[src/rtl/alarm_scheduler.sv]
// -----------------------------------------------------------------------------
// alarm_scheduler
//
// This block is the user-facing controller that sits beside the timekeeping
// counter. It has two jobs:
//   * It runs the mode state machine (RUN -> SET_H -> SET_M -> ALM_H -> ALM_M).
//     This lets the user edit the clock time and the alarm time. When the clock
//     time is committed, the block issues a one-cycle load strobe to the
//     timekeeper.
//   * It holds the alarm time and compares it with the live time. It also
//     sequences the ring / snooze / stop behaviour of the alarm.
//
// Ports
//   clk           system clock
//   rst           synchronous active-high reset (overrides every other input)
//   tick          one-cycle pulse per second
//   hour/minute/second   live time from the timekeeper
//   btn_mode      pulse: advance mode (acts as stop while the alarm is active in RUN)
//   btn_inc       pulse: increment the field being edited
//   btn_snooze    pulse: snooze a ringing alarm
//   btn_stop      pulse: stop the alarm
//   alarm_en      level: alarm armed
//   set_time      one-cycle load strobe to the timekeeper
//   key_hour/key_minute  time value to load
//   mode          0 RUN, 1 SET_H, 2 SET_M, 3 ALM_H, 4 ALM_M
//   alarm_hour/alarm_minute  stored alarm time
//   ring          high while ringing
//   snoozing      high while snoozing
// -----------------------------------------------------------------------------
module alarm_scheduler #(
  parameter int         RING_SECS    = 60,
  parameter int         SNOOZE_SECS  = 300,
  parameter int         MAX_SNOOZE   = 3,
  parameter int         EDIT_TIMEOUT = 30,
  parameter logic [5:0] ALM_RST_H    = 6'd7,
  parameter logic [5:0] ALM_RST_M    = 6'd0
) (
  input  logic       clk,
  input  logic       rst,
  input  logic       tick,
  input  logic [5:0] hour,
  input  logic [5:0] minute,
  input  logic [5:0] second,
  input  logic       btn_mode,
  input  logic       btn_inc,
  input  logic       btn_snooze,
  input  logic       btn_stop,
  input  logic       alarm_en,
  output logic       set_time,
  output logic [5:0] key_hour,
  output logic [5:0] key_minute,
  output logic [2:0] mode,
  output logic [5:0] alarm_hour,
  output logic [5:0] alarm_minute,
  output logic       ring,
  output logic       snoozing
);

  localparam int RING_W = $clog2(RING_SECS + 1);
  localparam int SNZ_W  = $clog2(SNOOZE_SECS + 1);
  localparam int NUM_W  = $clog2(MAX_SNOOZE + 1);
  localparam int IDLE_W = $clog2(EDIT_TIMEOUT + 1);

  typedef enum logic [2:0] {
    RUN   = 3'd0,
    SET_H = 3'd1,
    SET_M = 3'd2,
    ALM_H = 3'd3,
    ALM_M = 3'd4
  } mode_e;

  typedef enum logic [1:0] {
    A_IDLE   = 2'd0,
    A_RING   = 2'd1,
    A_SNOOZE = 2'd2
  } alarm_e;

  mode_e             mode_q, mode_d;
  alarm_e            astate_q, astate_d;
  logic              set_time_q, set_time_d;
  logic [5:0]        key_hour_q, key_hour_d;
  logic [5:0]        key_minute_q, key_minute_d;
  logic [5:0]        alarm_hour_q, alarm_hour_d;
  logic [5:0]        alarm_minute_q, alarm_minute_d;
  logic [RING_W-1:0] ring_cnt_q, ring_cnt_d;
  logic [SNZ_W-1:0]  snz_cnt_q, snz_cnt_d;
  logic [NUM_W-1:0]  snz_num_q, snz_num_d;
  logic [IDLE_W-1:0] idle_cnt_q, idle_cnt_d;

  logic any_btn;
  logic alarm_active;
  logic mode_is_stop;
  logic stop_req;
  logic trigger;

  // Increment with wrap. Using >= also pulls an out-of-range value back to 0.
  function automatic logic [5:0] wrap_inc(input logic [5:0] v, input logic [5:0] max_v);
    return (v >= max_v) ? 6'd0 : v + 6'd1;
  endfunction

  assign any_btn      = btn_mode | btn_inc | btn_snooze | btn_stop;
  assign alarm_active = (astate_q != A_IDLE);
  // While the alarm is active, the mode button in RUN is swallowed as a stop.
  // This keeps the user from wandering into an edit mode while the alarm is ringing.
  assign mode_is_stop = btn_mode && (mode_q == RUN) && alarm_active;
  assign stop_req     = btn_stop || mode_is_stop;
  assign trigger      = alarm_en && (mode_q == RUN) && tick &&
                        (hour == alarm_hour_q) && (minute == alarm_minute_q) &&
                        (second == 6'd0);

  always_comb begin
    mode_d         = mode_q;
    astate_d       = astate_q;
    set_time_d     = 1'b0;
    key_hour_d     = key_hour_q;
    key_minute_d   = key_minute_q;
    alarm_hour_d   = alarm_hour_q;
    alarm_minute_d = alarm_minute_q;
    ring_cnt_d     = ring_cnt_q;
    snz_cnt_d      = snz_cnt_q;
    snz_num_d      = snz_num_q;
    idle_cnt_d     = idle_cnt_q;

    // Inactivity counter. It saturates so that it can sit in RUN indefinitely.
    if (any_btn) begin
      idle_cnt_d = '0;
    end else if (tick && (idle_cnt_q != IDLE_W'(EDIT_TIMEOUT))) begin
      idle_cnt_d = idle_cnt_q + IDLE_W'(1);
    end

    // Mode FSM. The mode button wins over increment in the same cycle.
    if (btn_mode && !mode_is_stop) begin
      unique case (mode_q)
        RUN: begin
          mode_d       = SET_H;
          key_hour_d   = hour;
          key_minute_d = minute;
        end
        SET_H: mode_d = SET_M;
        SET_M: begin
          mode_d     = ALM_H;
          set_time_d = 1'b1;
        end
        ALM_H:   mode_d = ALM_M;
        ALM_M:   mode_d = RUN;
        default: mode_d = RUN;
      endcase
    end else if (btn_inc) begin
      unique case (mode_q)
        SET_H:   key_hour_d     = wrap_inc(key_hour_q, 6'd23);
        SET_M:   key_minute_d   = wrap_inc(key_minute_q, 6'd59);
        ALM_H:   alarm_hour_d   = wrap_inc(alarm_hour_q, 6'd23);
        ALM_M:   alarm_minute_d = wrap_inc(alarm_minute_q, 6'd59);
        default: ;
      endcase
    end else if ((mode_q != RUN) && (idle_cnt_d == IDLE_W'(EDIT_TIMEOUT))) begin
      // An abandoned edit falls back to RUN without committing the time.
      mode_d = RUN;
    end

    // Alarm FSM
    unique case (astate_q)
      A_IDLE: begin
        if (trigger) begin
          astate_d   = A_RING;
          ring_cnt_d = RING_W'(RING_SECS);
          snz_num_d  = '0;
        end
      end
      A_RING: begin
        if (!alarm_en || stop_req) begin
          astate_d = A_IDLE;
        end else if (btn_snooze) begin
          if (snz_num_q < NUM_W'(MAX_SNOOZE)) begin
            astate_d  = A_SNOOZE;
            snz_cnt_d = SNZ_W'(SNOOZE_SECS);
            snz_num_d = snz_num_q + NUM_W'(1);
          end else begin
            // The snooze allowance is used up, so this press stops the alarm.
            astate_d = A_IDLE;
          end
        end else if (tick) begin
          if (ring_cnt_q <= RING_W'(1)) begin
            astate_d   = A_IDLE;
            ring_cnt_d = '0;
          end else begin
            ring_cnt_d = ring_cnt_q - RING_W'(1);
          end
        end
      end
      A_SNOOZE: begin
        if (!alarm_en || stop_req) begin
          astate_d = A_IDLE;
        end else if (tick) begin
          if (snz_cnt_q <= SNZ_W'(1)) begin
            astate_d   = A_RING;
            snz_cnt_d  = '0;
            ring_cnt_d = RING_W'(RING_SECS);
          end else begin
            snz_cnt_d = snz_cnt_q - SNZ_W'(1);
          end
        end
      end
      default: astate_d = A_IDLE;
    endcase
  end

  always_ff @(posedge clk) begin
    if (rst) begin
      mode_q         <= RUN;
      astate_q       <= A_IDLE;
      set_time_q     <= 1'b0;
      key_hour_q     <= 6'd0;
      key_minute_q   <= 6'd0;
      alarm_hour_q   <= ALM_RST_H;
      alarm_minute_q <= ALM_RST_M;
      ring_cnt_q     <= '0;
      snz_cnt_q      <= '0;
      snz_num_q      <= '0;
      idle_cnt_q     <= '0;
    end else begin
      mode_q         <= mode_d;
      astate_q       <= astate_d;
      set_time_q     <= set_time_d;
      key_hour_q     <= key_hour_d;
      key_minute_q   <= key_minute_d;
      alarm_hour_q   <= alarm_hour_d;
      alarm_minute_q <= alarm_minute_d;
      ring_cnt_q     <= ring_cnt_d;
      snz_cnt_q      <= snz_cnt_d;
      snz_num_q      <= snz_num_d;
      idle_cnt_q     <= idle_cnt_d;
    end
  end

  assign mode         = mode_q;
  assign set_time     = set_time_q;
  assign key_hour     = key_hour_q;
  assign key_minute   = key_minute_q;
  assign alarm_hour   = alarm_hour_q;
  assign alarm_minute = alarm_minute_q;
  assign ring         = (astate_q == A_RING);
  assign snoozing     = (astate_q == A_SNOOZE);

endmodule

[config.mk]
export PLATFORM = asap7
export DESIGN_NAME = alarm_scheduler
export DESIGN_NICKNAME = d
export VERILOG_FILES = /design/src/rtl/alarm_scheduler.sv
export SDC_FILE = /design/constraint.sdc
export NUM_CORES = 1
export LEC_CHECK = 0
export BUFFER_PORTS_ARGS = -buffer_cell BUFx2_ASAP7_75t_R
export CAP_MARGIN = 20
export CORE_MARGIN = 2
export CORE_UTILIZATION = 59
export CORNER = BC
export CTS_BUF_LIST = BUFx8_ASAP7_75t_R
export DETAILED_ROUTE_END_ITERATION = 7
export PLACE_DENSITY = 0.86
export SETUP_SLACK_MARGIN = 15.0
export SLEW_MARGIN = 20
export SYNTH_ARGS = -nofsm -noshare
export SYNTH_HDL_FRONTEND = slang
export SYNTH_SLANG_ARGS = --single-unit
[constraint.sdc]
# times in ps, capacitances in fF
create_clock -name clk -period 260 [get_ports clk]
set_input_delay 26 -clock clk [delete_from_list [all_inputs] [get_ports clk]]
set_output_delay 26 -clock clk [all_outputs]
set_load 1 [all_outputs]
* After elaboration in Yosys (flattened, before gate mapping) *
Cells that the tools add are included.

word-level totals
  flip-flop bits (word level) = 52
  latch bits = 0
  memories = 0
  word-level logic and storage cells = 141
  memory bits (writable) = 0
  memory bits (read-only) = 0

operators by class
  mux-type cells = 50
  divide/modulo/power cells = 0
  eq/ne operators = 25
  reductions and logical operators = 36
  $add $sub $neg = 8
  $mul = 0
  shifts and indexed selects = 0
  bitwise gates (word level) = 4
  $lt $le $gt $ge = 7

operators by type and width
  kind                 number
  $mux 6               20
  $mux 9               6
  $mux 2               13
  $add 6x1->6 const B  4
  $pmux 6 s3           1
  $pmux 9 s2           1
  $ne 2x2->1 const B   8
  $reduce_bool 2->1    7
  $eq 6x6->1           2
  $ge 6x5->1 const B   2
  $ge 6x6->1 const B   2
  $pmux 3 s4           1
  $reduce_and 3->1     4
  $logic_and 1x1->1    10
  $mux 5               2
  $reduce_and 5->1     2
  $le 9x1->1 const B   1
  $mux 3               3
  $sub 9x1->9 const B  1
  $reduce_and 8->1     1
  $eq 3x2->1 const B   2
  $le 6x1->1 const B   1
  $logic_not 6->1      1
  $ne 2x1->1 const B   3
  27 further kinds     32

* Depth between registers and ports, before layout *
Gate-level depths: netlist of the first run.

  depth in word-level cells = 9
  depth in mapped cells = 9

* Worst setup path before layout of the first run *
OpenSTA, ideal clock, no wires.

  path kind = reg-to-reg
  from = reg alarm_minute_q[3], in the netlist alarm_minute[3]
  to = reg ring_cnt_q[4]
  arrival = 188.3 ps
  slack = 56.4 ps
  library setup time = 15.4 ps
  path buffers = 0
  cell stages (with the launch flop) = 7
  cell sequence = DFFHQNx1 > XNOR2x2 > OR4x1 > OR4x1 > NAND2x1 > AND2x2 > AO32x1

on the way
  longest elaborated chain between the ends = 5

ends and longest elaborated chain
  element                            line  text
  start: declaration                 84    logic [5:0] alarm_minute_q, alarm_minute_d;
  start signal: assignment           228   alarm_minute_q <= alarm_minute_d;
  $eq 6x6->1                         108   (hour == alarm_hour_q) && (minute == alarm_minute_q) &&
  $logic_and 1x1->1 (2 in series)    108
  $ne 2x2->1 (no source line)        --
  $reduce_and 8->1 (no source line)  --
  end signal: assignment             229   ring_cnt_q <= ring_cnt_d;
  end: declaration                   85    logic [RING_W-1:0] ring_cnt_q, ring_cnt_d;

Every way passes these cells.
A chain may end at the register's enable or synchronous reset.

* Worst setup path in the final report of the first run *
  from = reg mode_q[0], in the netlist mode[0]
  to = reg ring_cnt_q[4]

on the way
  longest elaborated chain between the ends = 8
  elaborated cells between the ends (all ways) = 14
  those cells by class = eq/ne: 3; reduce/logical: 11

ends and longest elaborated chain
  element                              line      text
  start: declaration                   78        mode_e mode_q, mode_d;
  start signal: assignment             222       mode_q <= mode_d;
  $logic_not 3->1 *                    105, 107
  $logic_and 1x1->1 (3 in series)      107       assign trigger = alarm_en && (mode_q == RUN) && tick &&
  $logic_and 1x1->1 (2 in series)      108
  $ne 2x2->1 (no source line)          --
  $reduce_and 8->1 (no source line) *  --

Mark *: on every way between the ends. The rest lies on a longest branch, timed or not.

==> flow_summary.ini, run 1 <==
[timing]
period_minus_slack_ps = 213
fmax_mhz = 4700
setup_viol = 0
worst_slack_ps = 47.3
final-hold-violation-count = 0
slew_violations = 0
setup_tns_ps = 0
rsz0062_at_grt = false
finalCritPeriodShare_pct = 81.8
slew_headroom_pct = 73.7
tightest_slew_ps = 84.1
fin_skew_ps = 2.78

[synthesis]
syn_avg_cell_area_um2 = 0.121
syn_nets = 428
ys_types = 40
ys_ff_latch = 51
synthArstFlopShare_pct = 0
yosys.area.top_type = DFFHQNx1
synth-seq-area-share_pct = 30.7
synth_top_area_share_pct = 30.7
postSynthCellCount = 402
yosys-top-cells-area = DFFHQNx1 31%, AO21x1 5.8%, NAND2x1 5.4%
synth_ff_type = DFFHQNx1
synth-warning-count = 1
synth_area_um2 = 48.5

[global_routing]
grt_max_degree = 28
first_global_vias = 3377
globalRouteOverflowTotal = 0
grt_pass1_wl_um = 1630
gr-usage-all-layers_pct = 7.23

[placement]
post-place-ws_ps = 45.2
hpwl_um = 798
placed_area_um2 = 53.1
place_inst = 510
portBuffers = 54
place.gp.congestion = 0.559

[clocking]
cts-resized-gates = 0
htreeDepth = 2
cts_num_sinks = 51
cts-hold-fix-buffers = 0
cts_buffers = 5
clkLatencyLatePin_ps = 38
cts_setup_buffers = 0
cts_root_buffer = BUFx8
clock_path_buffers = 2
cts_tree = built
clk_pin_slew_ps = 16

[power]
clockPowerShare_pct = 34.9
power_frac_seq_pct = 49.9
p_leak_nw = 36.2
power.switching_mw = 0.157
combPwrFrac_pct = 15.3
vdd_drop_max_mv = 5.61
cellPowerDensity_nw_per_um2 = 11600
swShare_pct = 24.9
p_int_mw = 0.475

[floorplan]
rows = 32
die_h_um = 13.1
start_util_pct = 62.6
core_area_um2 = 77.4
chipWidth_um = 13.1
dieArea_um2 = 171
ios = 56

[critical_path]
cp.arrival_ps = 243
ff2ff_setup_slack_ps = 47
required_ps = 290
cp_max_fo = 9
worstSetupStartpointType = register
end_kind = register
crit_type = register to register

[route]
num_vias = 3767
wl_m3_um = 494
wl_m2_um = 377
drt-initial-drc-count = 130
wl_m4_um = 108
viasPerCell = 7.27
drcViolationCount = 0
ant_nets = 0
first_pass_iters = 4
wl_per_cell_um = 1.96
drt_wl_total_um = 1010

[layout]
final_cells = 518
antenna_cells = 0
fillers = 405
finalCoreUtilization_pct = 70.2
fin_area_um2 = 54.4
syn_to_final_growth_pct = 12.2
final_nets = 479
drive_gt1_share_pct = 33.7
multi_input_area_um2 = 29.3
regArea_um2 = 14.9

[worst_hold_path]
hold_path_class = input pin to register

[outcome]
status = completed

[job]
maxCapViolCount = 0
-- final timing paths --
kind / depth (start not counted) / endpoint / startpoint
max: 7 / ring_cnt_q[4] / mode[0]
min reg2reg: 1 / alarm_minute[5] / alarm_minute[5]
max reg2reg: 7 / ring_cnt_q[4] / mode[0]
min: 3 / key_hour[5] / hour[5]
-- kinds of logic (layout without fill, tap and decap cells) --
family | count (synthesis) | in the layout | synth area share [%]
AO/OA/AOI/OAI | 107 | 107 | 24.5
XOR/XNOR | 16 | 16 | 5.38
buffers and inverters | 71 | 123 | 8.81
flip-flops | 51 | 51 | 30.7
other | 1 | 1 | 0.0902
AND/OR/NAND/NOR | 156 | 156 | 30.5
-- cell type report --
class | instances | share of cell area [%]
Multi-Input combinational cell | 279 | 53.9
Timing Repair Buffer | 63 | 8.69
Clock inverter | 1 | 0.0804
Tie cell | 1 | 0.0804
Sequential cell | 51 | 27.3
Inverter | 52 | 4.26
Clock buffer | 7 | 2.25
Tap cell | 64 | 3.43
-- cells in the final DEF (no fill, tap or decap), types with 2 or more instances in the layout --
cell type   n
BUFx2      54
INVx1      51
DFFHQNx1   51
AO21x1     32
NAND2x1    30
AND3x1     25
OA21x2     23
OR3x1      22
AND2x2     19
OR2x2      14
AOI21x1    14
OR4x1      14
NOR2x1     12
OAI21x1    11
XNOR2x2    11
AO32x1     10
BUFx3       9
AND4x1      7
BUFx8       7
AO221x1     4
AND5x1      3
OR5x1       3
OA211x2     3
XNOR2x1     3
AND3x4      2
XOR2x2      2
AOI211x1    2
NAND3x1     2
AO22x1      2
OAI22x1     2
-- sequential cells by signal, summed over array words and instances (netlist names) --
name and count:
alarm_hour 5, alarm_minute 6, astate_q 2, idle_cnt_q 5
key_hour 6, key_minute 6, mode 3, ring_cnt_q 6
set_time 1, snz_cnt_q 9, snz_num_q 2
-- worst max-delay path, stage by stage, from the launching register on --
cell and delay [ps]:
DFFHQNx1 42, BUFx3 23, NAND3x1 14, OR4x1 28, OR4x1 32, NAND2x1 22, AND2x2 23, AO32x1 19
-- per-stage QoR --
| step | power, mW | hold WS (ps) |
|---|---|---|
| after floorplan | 0.400 | 39.7 |
| after detailed placement | 0.421 | 43.3 |
| final | 0.632 | 14.6 |
| after global routing | 0.646 | 13.9 |
| after CTS | 0.634 | 14.5 |
| after global placement | 0.420 | 42.8 |
-- power groups by stage --
stage,Combinational [mW],Clock [mW],Sequential (mW)
5_1_grt,0.100,0.230,0.316
3_3_place_gp,0.0951,0,0.325
4_1_cts,0.0965,0.222,0.315
2_1_floorplan,0.0760,0,0.324
3_5_place_dp,0.0962,0,0.325
6_report,0.0965,0.220,0.315
-- synthesized netlist by cell type (all sizes together), types with 3 or more instances --
| cell | instances |
|---|---|
| AO221 | 4 |
| OR3 | 22 |
| AOI21 | 14 |
| AND2 | 20 |
| AO21 | 32 |
| NOR2 | 12 |
| OR5 | 3 |
| AO32 | 10 |
| AND4 | 7 |
| XNOR2 | 14 |
| OR2 | 14 |
| BUF | 19 |
| DFFHQN | 51 |
| INV | 52 |
| OA21 | 23 |
| OR4 | 14 |
| OA211 | 3 |
| OAI21 | 11 |
| NAND2 | 30 |
| AND3 | 28 |
| AND5 | 3 |
-- layer usage --
layer | vias up | global-route usage, % | part of all wire [%]
M1 | 1492 | - | -
M2 | 1985 | 16.3 | 37
M3 | 258 | 14.5 | 49
M4 | 32 | 2.20 | 11
M5 | 0 | 2.01 | 3.2
M6 | 0 | 0 | 0
M7 | - | 0 | 0
No activity file was read; power rests on OpenSTA's default activity.
==> run 2, diff against run 1 <==
Clock period 260 ps to 200 ps, I/O delays scaled along.
==> flow_summary.ini, run 2 (synthesis results as in run 1) <==
[outcome]
status = completed

[route]
wl_m2_um = 378
wl_per_cell_um = 1.98
ant_nets = 0
first_pass_iters = 4
viasPerCell = 7.24
wl_m3_um = 582
num_vias = 4132
drt_wl_total_um = 1130
wl_m4_um = 135
drcViolationCount = 0
drt-initial-drc-count = 122

[timing]
finalCritPeriodShare_pct = 97.8
final-hold-violation-count = 0
fmax_mhz = 5110
period_minus_slack_ps = 196
setup_viol = 0
slew_headroom_pct = 76.2
slew_violations = 0
fin_skew_ps = 2.39
worst_slack_ps = 4.45
tightest_slew_ps = 76.1
rsz0062_at_grt = true
holdWs_ps = 10.1

[worst_hold_path]
hold-path-endpoint = key_hour[1]
hold_path_class = input pin to register
min_path_cells = 3
hp-start = hour[1]

[floorplan]
die_h_um = 13.1
start_util_pct = 62.6
dieArea_um2 = 171
rows = 32
chipWidth_um = 13.1
ios = 56
core_area_um2 = 77.4

[critical_path]
r2r-end = ring_cnt_q[5]
crit_top_cell = OR4x1
critical_path.startpoint = alarm_minute[3]
cp_max_fo = 3
crit_type = register to register
crit_slowest_cell = DFFHQNx1
end_kind = register
max_stage_delay_ps = 42
required_ps = 236
cpLargestDelayFamily = simple AND/OR/NAND/NOR gates
worstSetupStartpointType = register
rr_worst_depth = 7
cp.arrival_ps = 231
ff2ff_setup_slack_ps = 4
worstReg2RegStart = alarm_minute[3]
path_cells = XNOR2x2 -> OR4x1 -> OR4x1 -> NAND2x1 -> BUFx3 -> NAND3x1 -> AO32x1
critPathBufInv = 1

[clocking]
htreeDepth = 2
cts-hold-fix-buffers = 0
clkLatencyLatePin_ps = 38
cts_tree = built
cts_buffers = 5
cts_num_sinks = 51
clock_path_buffers = 2
clk_pin_slew_ps = 13
cts_root_buffer = BUFx8

[layout]
final_nets = 533
largest_reg_flops = 9
antenna_cells = 0
top_register = snz_cnt_q
layout_common_cells = 54 x BUFx2, 54 x BUFx3, 50 x DFFHQNx1
fillers = 386
drive_gt1_share_pct = 43.0
syn_to_final_growth_pct = 23.6

[power]
swShare_pct = 25.4
vdd_drop_max_mv = 4.27
combPwrFrac_pct = 18.5
p_int_mw = 0.614
power.switching_mw = 0.209
p_leak_nw = 43.9
power_mw = 0.823
power_frac_seq_pct = 49.7
clockPowerShare_pct = 31.8
cellPowerDensity_nw_per_um2 = 13700

[job]
maxCapViolCount = 0

[global_routing]
gr-usage-all-layers_pct = 7.61
grt_pass1_wl_um = 1700
globalRouteOverflowTotal = 0
first_global_vias = 3687
grt_max_degree = 28

[placement]
place.gp.congestion = 0.561
portBuffers = 54
post-place-ws_ps = 0.962
hpwl_um = 834
[run 2: changes by cell type in the layout (fill, tap and decap cells not counted), moves of 2 or more]
cell	delta
AND2x4	+3
BUFx6f	+7
AO21x1	-3
AND2x2	-3
AND3x1	-2
INVx2	+3
AO21x2	+3
INVx1	-4
NAND2x2	+2
NAND2x1	-2
OA21x2	+2
BUFx3	+45
[run 2: final cells by class]
class                   count  area (µm²)  area share, %
multi-input cells         281        30.0           50.0
clock buffers               6        1.05           1.75
repair buffers            115        9.68           16.2
clock inverters             1      0.0583         0.0973
well taps                  64        1.87           3.11
flip-flops and latches     51        14.9           24.8
inverters                  52        2.38           3.97
tie cells                   1      0.0437         0.0730
[run 2: layer usage]
| layer | GRT usage (%) | share of wire, % | up-vias |
|---|---|---|---|
| M1 | - | - | 1603 |
| M2 | 16.1 | 33 | 2160 |
| M3 | 16.6 | 52 | 325 |
| M4 | 1.99 | 12 | 44 |
| M5 | 1.82 | 2.9 | 0 |
| M6 | 0 | 0 | 0 |
| M7 | 0 | 0 | - |
[run 2: tightest hold or removal path, stage by stage]
cell and delay [ps]:
BUFx2 12, AO32x1 13, AO32x1 13
[run 2: worst max-delay path by stage]
stage	cells past startpoint	end	slack, ps
after floorplan	9	key_hour[4]	-1
after global placement	6	key_hour[0]	2
after detailed placement	6	key_hour[0]	1
after CTS	7	ring_cnt_q[2]	6
after global routing	7	ring_cnt_q[5]	1
final	7	ring_cnt_q[5]	4
[run 2: through the flow]
stage / setup TNS [ps] / instance area [µm²] / util [%] / std cells
floorplan: -2.11 / 48.7 / - / 402
global placement: 0 / 56.6 / 73.0 / 547
detailed placement: 0 / 56.6 / 73.0 / 547
CTS: 0 / 58.4 / 75.4 / 560
global route: 0 / 59.9 / 77.4 / 571
finish: 0 / 59.9 / 77.4 / 571
[run 2: power groups by stage]
stage / logic [mW] / clock network, mW / registers, mW
after global routing: 0.157 / 0.275 / 0.409
after detailed placement: 0.137 / 0 / 0.421
after floorplan: 0.100 / 0 / 0.421
after global placement: 0.135 / 0 / 0.421
final: 0.152 / 0.262 / 0.409
after CTS: 0.143 / 0.263 / 0.409
[run 2: timing repair]
action / CTS / global route
pin swaps: 14 / 18
cloned: 1 / 1
gates resized for setup: 5 / 12
endpoints found under the setup margin: 28 / 36
setup buffers: 5 / 10
==> run 3, diff against run 2 <==
Settings changed: MAX_ROUTING_LAYER set to M5.
==> flow_summary.ini, run 3 (synthesis results as in run 1) <==
[clocking]
clkLatencyLatePin_ps = 38
cts_buffers = 5
clock_path_buffers = 2
clk_pin_slew_ps = 15
cts-hold-fix-buffers = 0
htreeDepth = 2
cts_tree = built
cts_root_buffer = BUFx8
cts_num_sinks = 51

[power]
clockPowerShare_pct = 30.7
p_int_mw = 0.590
swShare_pct = 26.5
cellPowerDensity_nw_per_um2 = 13500
p_leak_nw = 43.0
combPwrFrac_pct = 18.4
power.switching_mw = 0.213
power_frac_seq_pct = 50.9
power_mw = 0.803
vdd_drop_max_mv = 4.10

[worst_hold_path]
hold_path_class = input pin to register

[route]
ant_nets = 0
drt_wl_total_um = 1110
viasPerCell = 7.13
first_pass_iters = 5
drt-initial-drc-count = 99
wl_per_cell_um = 1.96
drcViolationCount = 0
num_vias = 4042

[timing]
rsz0062_at_grt = true
fmax_mhz = 5130
fin_skew_ps = 2.27
slew_headroom_pct = 75.6
tightest_slew_ps = 78.0
slew_violations = 0
final-hold-violation-count = 0
finalCritPeriodShare_pct = 97.5
period_minus_slack_ps = 195
setup_viol = 0

[critical_path]
crit_slowest_cell = DFFHQNx1
max_stage_delay_ps = 42
path_cells = XNOR2x2 -> OR4x1 -> OR4x1 -> NAND2x1 -> BUFx3 -> NAND3x1 -> AO32x1
crit_top_cell = OR4x1
end_kind = register
cp_max_fo = 3
required_ps = 236
worstSetupStartpointType = register
cp.arrival_ps = 231
crit_type = register to register

[layout]
final_common_cell = BUFx2
final_cells = 567
finalCoreUtilization_pct = 76.7
drive_gt1_share_pct = 42.5
top_register = snz_cnt_q
layout_common_cells = 54 x BUFx2, 51 x BUFx3, 50 x DFFHQNx1
largest_reg_flops = 9
final_nets = 528
antenna_cells = 0
syn_to_final_growth_pct = 22.6

[floorplan]
chipWidth_um = 13.1
core_area_um2 = 77.4
rows = 32
start_util_pct = 62.6
dieArea_um2 = 171
die_h_um = 13.1
ios = 56

[global_routing]
globalRouteOverflowTotal = 0
first_global_vias = 3744
gr-usage-all-layers_pct = 10.2
grt_max_degree = 28
grt_pass1_wl_um = 1750

[placement]
portBuffers = 54
place.gp.congestion = 0.586
hpwl_um = 856
place_inst = 547

[job]
maxCapViolCount = 0

[outcome]
status = completed
run 3: metal layers:
metal	track usage (%)	wire length, µm	up-vias
M6	-	0	0
M3	16.6	558	262
M1	-	-	1594
M5	2.38	39	0
M2	16.2	386	2139
M7	-	0	-
M4	2.39	127	47
run 3: critical path, delay by kind of cell (launching register included):
kind                   cells  cell delay, ps
flip-flops                 1              42
XOR/XNOR                   1              27
buffers and inverters      1              16
AO/OA/AOI/OAI              1              23
AND/OR/NAND/NOR            4              82
run 3: stage by stage:
stage          setup slack, ps  TNS [ps]  hold WS [ps]  cell area (µm²)
2_1_floorplan            -1.05     -2.11          33.7             48.7
3_3_place_gp              2.40         0          46.0             56.6
3_5_place_dp            -0.667    -0.667          45.6             56.6
4_1_cts                   6.21         0          8.66             58.3
5_1_grt                 -0.858    -0.858          7.74             59.4
6_report                  4.91         0          8.45             59.4
run 3: cell type report:
type / count / area [µm²]
Inverter: 52 / 2.39
Fill cell: 409 / 18.0
Timing Repair Buffer: 110 / 9.13
Tie cell: 1 / 0.0437
Sequential cell: 51 / 14.9
Tap cell: 64 / 1.87
Clock inverter: 3 / 0.146
Multi-Input combinational cell: 281 / 30.1
Clock buffer: 5 / 0.875
run 3: path summary, 6_finish.rpt:
check             cells after the start     startpoint  slack [ps]             to
setup reg to reg                      7  alarm_hour[1]           5  ring_cnt_q[5]
hold / removal                        3        hour[1]           8    key_hour[1]
hold reg to reg                       2   snz_cnt_q[8]          48   snz_cnt_q[8]
setup / recovery                      7  alarm_hour[1]           5  ring_cnt_q[5]
run 3: power by group through the flow:
| stage | sequential, mW | combinational, mW | clock (mW) |
|---|---|---|---|
| global route | 0.409 | 0.153 | 0.258 |
| global placement | 0.421 | 0.135 | 0 |
| CTS | 0.409 | 0.143 | 0.247 |
| finish | 0.409 | 0.148 | 0.247 |
| floorplan | 0.421 | 0.100 | 0 |
| detailed placement | 0.421 | 0.137 | 0 |
run 3: repair_timing:
| action | 4_1_cts | 5_1_grt |
|---|---|---|
| cloned | 1 | 1 |
| pin swaps | 13 | 12 |
| setup endpoints to repair | 27 | 40 |
| resized for setup | 5 | 11 |
| setup buffers | 4 | 6 |
